**src/rtl/alu_op_issuer.sv**
```systemverilog
// Clocked valid/ready driver for the Dinter ALU operand interface: issues A/B/sel,
// waits SETTLE cycles, captures out. Optional result checker under ALU_ISSUE_CHECK_EN.
module alu_op_issuer #(
  parameter int unsigned N      = 8,
  parameter int unsigned M      = 16,
  parameter int unsigned SETTLE = 1
) (
  input  logic         clk,
  input  logic         rst_n,
  input  logic         req_valid,
  output logic         req_ready,
  input  logic [N-1:0] req_a,
  input  logic [N-1:0] req_b,
  input  logic [2:0]   req_sel,
  output logic [N-1:0] alu_a,
  output logic [N-1:0] alu_b,
  output logic [2:0]   alu_sel,
  input  logic [M-1:0] alu_out,
  output logic         rsp_valid,
  input  logic         rsp_ready,
  output logic [M-1:0] rsp_data,
  output logic [2:0]   rsp_sel,
  output logic         busy,
  output logic [15:0]  op_count,
  output logic         err
);

  // A settle time of 0 is treated as 1 so the capture always follows the drive edge.
  localparam int unsigned SettleEff = (SETTLE == 0) ? 1 : SETTLE;
  localparam int unsigned CntW      = (SettleEff > 1) ? $clog2(SettleEff) : 1;
  localparam logic [CntW-1:0] CntLoad = CntW'(SettleEff - 1);

  typedef enum logic [1:0] {StIdle, StWait, StResp} state_e;

  state_e          state_q;
  logic [CntW-1:0] cnt_q;
  logic            capture;

  assign capture = (state_q == StWait) && (cnt_q == '0);

  always_ff @(posedge clk or negedge rst_n) begin
    if (!rst_n) begin
      state_q   <= StIdle;
      cnt_q     <= '0;
      req_ready <= 1'b1;
      alu_a     <= '0;
      alu_b     <= '0;
      alu_sel   <= '0;
      rsp_valid <= 1'b0;
      rsp_data  <= '0;
      rsp_sel   <= '0;
      busy      <= 1'b0;
      op_count  <= '0;
    end else begin
      unique case (state_q)
        StIdle: begin
          if (req_valid) begin
            alu_a     <= req_a;
            alu_b     <= req_b;
            alu_sel   <= req_sel;
            cnt_q     <= CntLoad;
            req_ready <= 1'b0;
            busy      <= 1'b1;
            state_q   <= StWait;
          end
        end
        StWait: begin
          if (capture) begin
            rsp_data  <= alu_out;
            rsp_sel   <= alu_sel;
            rsp_valid <= 1'b1;
            state_q   <= StResp;
          end else begin
            cnt_q <= cnt_q - CntW'(1);
          end
        end
        StResp: begin
          if (rsp_ready) begin
            rsp_valid <= 1'b0;
            req_ready <= 1'b1;
            busy      <= 1'b0;
            op_count  <= op_count + 16'd1;
            state_q   <= StIdle;
          end
        end
        default: state_q <= StIdle;
      endcase
    end
  end

`ifdef ALU_ISSUE_CHECK_EN
  // Every sel code of the attached ALU selects addition, so the check ignores sel.
  logic [N-1:0] sum_n;
  logic [M-1:0] exp_out;
  logic         err_q;

  assign sum_n   = alu_a + alu_b;
  assign exp_out = M'(sum_n);

  always_ff @(posedge clk or negedge rst_n) begin
    if (!rst_n) begin
      err_q <= 1'b0;
    end else if (capture && (alu_out != exp_out)) begin
      err_q <= 1'b1;
    end
  end

  assign err = err_q;
`else
  assign err = 1'b0;
`endif

endmodule
```
**config.mk**
```make
export PLATFORM = ihp-sg13g2
export DESIGN_NAME = alu_op_issuer
export DESIGN_NICKNAME = d
export VERILOG_FILES = /design/src/rtl/alu_op_issuer.sv
export SDC_FILE = /design/constraint.sdc
export NUM_CORES = 1
export LEC_CHECK = 0
export BUFFER_PORTS_ARGS = -buffer_cell sg13g2_buf_1
export CAP_MARGIN = 25
export CORE_ASPECT_RATIO = 1.4
export CORE_MARGIN = 20
export CORE_UTILIZATION = 49
export CTS_CLUSTER_SIZE = 8
export DETAILED_ROUTE_END_ITERATION = 10
export GPL_TIMING_DRIVEN = 0
export HOLD_SLACK_MARGIN = 0.15
export PLACE_DENSITY = 0.82
export SLEW_MARGIN = 20
export SYNTH_ARGS = -nofsm -noshare
export SYNTH_HDL_FRONTEND = slang
export SYNTH_SLANG_ARGS = --single-unit
export TNS_END_PERCENT = 20
```
**constraint.sdc**
```tcl
create_clock -name clk -period 1.1 [get_ports clk]
set_input_delay 0 -clock clk [delete_from_list [all_inputs] [get_ports clk]]
set_output_delay 0 -clock clk [all_outputs]
set_load 0.05 [all_outputs]
```
# Yosys cells after proc, flatten, opt, wreduce, memory -nomap -nowiden
# Cells that the tools add are included.
[word_totals]
ff_bits = 60
latch_bits = 0
ramBits = 0
mem_bits_ro = 0
in_bits = 39
out_inout_bits = 58
wordCells = 46
mem_count = 0
[op_classes]
add_sub_neg = 2
multipliers = 0
div = 0
n_lt_le_gt_ge = 0
n_eq_ne = 6
shift = 0
muxes = 14
n_bitwise = 1
reduce_logical = 12
[ops]
columns = ["cell", "count"]
rows = [
  ["$add A16 B1 Y16 const B", 1],
  ["$reduce_and A3 Y1", 4],
  ["$ne A2 B2 Y1 const B", 4],
  ["$pmux W1 S2", 4],
  ["$mux W1", 6],
  ["$mux W2", 3],
  ["$pmux W2 S3", 1],
  ["$reduce_and A2 Y1", 3],
  ["$reduce_bool A2 Y1", 3],
  ["$eq A2 B1 Y1 const B", 1],
  ["$eq A2 B2 Y1 const B", 1],
  ["$logic_not A2 Y1", 1],
  ["$logic_and A1 B1 Y1", 1],
  ["$not A1 Y1", 1],
  ["$sub A1 B1 Y1 const B", 1],
]

# Depth between registers and ports, before layout
[logic_depth]
depth_word = 4
depth_mapped = 5
depth_no_buf = 4

# Least setup slack after synthesis
# No wires, ideal clock.
[synth_path]
path_type = "reg2reg"
start = "register op_count[4]"
end = "register op_count[14]"
t_arrival_ns = 0.999
required_time_ns = 0.970
path_slack_ns = -0.029
stages_incl_launch_ff = 5
period_less_slack_ns = 1.129
path_cell_list = "dfrbpq_1 > nand4_1 > nor3_2 > nand4_1 > xnor2_1"
[synth_via]
elab_chain_cells = 1
[synth_rtl]
columns = ["item", "line_no", "text"]
rows = [
  ["start: declaration", "24", "output logic [15:0] op_count,"],
  ["start signal: assignment", "82", "op_count <= op_count + 16'd1;"],
  ["$add A16 B1 Y16", "82", ""],
]
# No other way between the ends.
# A chain may end at the register's enable or synchronous reset.

# Worst setup path after layout
[layout_path]
start = "register state_q[0]"
end = "register op_count[11]"
[layout_via]
elab_chain_cells = 2
[layout_rtl]
columns = ["item", "line_no", "text"]
rows = [
  ["start: declaration", "35", "state_e state_q;"],
  ["start signal: assignment", "43", "state_q <= StIdle;"],
  ["start signal: assignment", "64", "state_q <= StWait;"],
  ["start signal: assignment", "72", "state_q <= StResp;"],
  ["$eq A2 B2 Y1", "55", "unique case (state_q)"],
  ["$reduce_and A2 Y1 (no line)", "-", ""],
]
# No other way between the ends.

==> reports/results.tsv <==
stage	metric	value	unit
global_route	initial antenna violation count	0	
global_route	GR Overflow Total	0	
logic_synthesis	synth unique cells	22	
clock_network	TritonCTS clock tree	built	
power_and_ir_drop	maximum vdd drop	12800	uV
floorplan	placement row count	28	
timing	Worst slew margin	89.1	%
detailed_routing	Top Metal Used	Metal5	
logic_synthesis	flops & latches, synth	60	
finish	design area	6300	um2
logic_synthesis	syn_area_per_cell	26.6	um2
timing	Tightest Pin Transition	0.273	ns
logic_synthesis	Seq/Total Area, Yosys	68.6	%
critical_path	r2r setup slk	-0.003	ns
critical_path	Register-to-Register Path Depth	6	
floorplan	io pins	97	
timing	setup repair after global routing missed its margin	true	
logic_synthesis	share of the synthesized area in the top cell type	68.6	%
detailed_routing	# DRC	0	
floorplan	initial core utilization	51.4	%
logic_synthesis	top post-synthesis cells by count	dfrbpq_1 (60), mux2_1 (38), xnor2_1 (12)	
timing	setup slack after layout	-0.00280	ns
detailed_routing	Metal4 WL	223	um
logic_synthesis	Area contributors post-synth	dfrbpq_1 (69%), mux2_1 (16%), xnor2_1 (4.1%)	
place	dpl hpwl	6940	um
floorplan	Die H	151	um
power_and_ir_drop	Pleak	0.185	uW
detailed_routing	drt pass-1 iters	4	
detailed_routing	ANT nets after route	0	
finish	nets@finish	374	
detailed_routing	DRT iter0 DRCs	92	
logic_synthesis	Post-Syn Instances	161	
floorplan	Die W	119	um
finish	layout cell share with drive strength beyond 1	11.5	%
critical_path	CP required	1.31	ns
place	Cell Area, Placed	5080	um2
global_route	pin count of the biggest net entering global routing	17	
critical_path	r2r startpoint	state_q[0]	
timing	Max Fclk	0.907	GHz
detailed_routing	Via-to-Cell Ratio	5.25	
logic_synthesis	Mapped Area	4280	um2
timing	Setup Skew	0.00427	ns
global_route	Tot GR Track Use	7.98	%
logic_synthesis	Synth warnings	1	
timing	fin crit share	100	%
place	Inst Count DP	270	
detailed_routing	final WL	10000	um
clock_network	CTS buffer count	17	
global_route	number of global-route vias before repair	1951	
clock_network	H-tree lvl count	4	
critical_path	RR Endpoint	op_count[11]	
finish	# fillers	328	
timing	Period minus WS final	1.10	ns
clock_network	Clock transition at path regs	0.03	ns
timing	Final TNS setup	-0.00280	ns
timing	max-slew violations	0	
power_and_ir_drop	PwrDens	1490	nW/um2
critical_path	CP Launch Type	flip-flop	
clock_network	clk sink count	60	
logic_synthesis	count leader, synth	dfrbpq_1	
logic_synthesis	Top FF cell, synth	dfrbpq_1	
status	run status	finished with violations	
floorplan	core area	8330	um2
critical_path	CP max FO	5	
logic_synthesis	Synth Net Count	200	
detailed_routing	DR WL/cell	28.7	um
detailed_routing	wire length on Metal2	6210	um
critical_path	critical path endpoint category	flip-flop	
detailed_routing	via count	1827	
timing	Final Hold Fails	0	
clock_network	CTS Buffer Depth	2	
critical_path	CP arrival	1.31	ns
floorplan	tapcells inserted	0	
finish	diodes inserted	0	
timing	Hold WS	0.218	ns
place	GPL Wtd Cong	0.558	
clock_network	Worst-Skew Late Latency	0.33	ns
detailed_routing	DR WL Metal3	3560	um
min_path	HP Start	alu_out[13]	
job	maxcap violations	0	
critical_path	CP Class	flip-flop to flip-flop	
timing	pins over their fanout limit	1	
min_path	hold path depth	3	
finish	Cell Count, Final, Fillers Out	348	
place	Buffers on Ports	95	
logic_synthesis	top cell type by total area after synthesis	dfrbpq_1	
finish	area grow syn2layout	47.1	%
timing	final setup fails	1	
global_route	first-pass GRT wire length	14600	um
floorplan	Total Die Area	17900	um2
min_path	Hold Path End	rsp_data[13]	
status	failing checks	max-fanout violations, negative setup slack	
min_path	HP Class	primary input to flip-flop	
clock_network	CTS root buf	buf_4	
## stage by stage
step	power [uW]	setup slack (ns)	utilization, %
2_1_floorplan	6550	0.000612	-
3_3_place_gp	7220	-0.503	59.8
3_5_place_dp	7330	-0.163	61.0
4_1_cts	9320	0.00682	75.0
5_1_grt	9690	-0.0404	75.6
6_report	9360	-0.00280	75.6
## cells in the final DEF, fill, tap and decap left out, types with 2 or more instances in the layout
master           n
nor2_2           2
buf_2            9
dfrbpq_2         8
a21o_1           4
xnor2_1         12
nand3_1          5
buf_1          123
xor2_1           4
nor3_2           2
dlygate4sd3_1   38
nand4_1          3
buf_4            2
dfrbpq_1        52
buf_8           17
nor3_1           2
mux2_1          38
nor2_1           3
inv_1           11
nand2_1          6
## what timing repair did
action                                 4_1_cts  5_1_grt
endpoints found under the hold margin       46        0
hold buffers                                38        0
setup buffers                                3        5
setup endpoints to repair                   39       27
resized for setup                            8        4
pin swaps                                    1        2
## registers in the layout (all words and copies together), names as in the netlist
register,cells
op_count,16
rsp_data,16
alu_a,8
alu_b,8
alu_sel,3
rsp_sel,3
state_q,2
busy,1
cnt_q,1
req_ready,1
rsp_valid,1
## how the worst max path moves through the flow
stage,slack (ns),end,from,cells past startpoint
2_1_floorplan,0.0006,op_count[14],op_count[1],4
3_3_place_gp,-0.50,op_count[9],rst_n,1
3_5_place_dp,-0.16,op_count[14],state_q[1],6
4_1_cts,0.007,op_count[9],state_q[0],7
5_1_grt,-0.04,op_count[9],state_q[0],7
6_report,-0.003,op_count[11],state_q[0],6
## critical path, cell delays in order (launching register included)
cell and delay [ns]:
dfrbpq_2 0.20, nand3b_1 0.11, buf_4 0.10, buf_1 0.09
nor4_1 0.27, nand2_1 0.12, xnor2_1 0.10
## power by group
group / switching, uW / total [uW] / internal, uW
Clock: 649 / 1870 / 1220
Combinational: 2020 / 3020 / 1000
Sequential: 338 / 4470 / 4130
Total: 3010 / 9360 / 6350
## cell families after synthesis
logic type / synth area share, %
compound gates: 1.61
xor+xnor: 5.42
buf+inv: 2.25
flops: 68.6
mux: 16.1
other cells: 0.169
simple gates: 5.81
## area by class of cell
type | count | area (um2) | area share, %
tie | 1 | 7.26 | 0.115
timing repair buffer | 155 | 1500 | 23.7
clock buffer | 28 | 472 | 7.49
sequential | 60 | 2950 | 46.9
multi-input combinational | 87 | 1250 | 19.9
buffer | 6 | 58.1 | 0.922
inverter | 7 | 38.1 | 0.605
clock inverter | 4 | 21.8 | 0.346
## metal layers
layer   track usage (%)  vias up
Metal1                -      958
Metal2             22.9      827
Metal3             10.3       40
Metal4            0.631        2
Metal5                0        -
(Power assumes the default switching activity.)
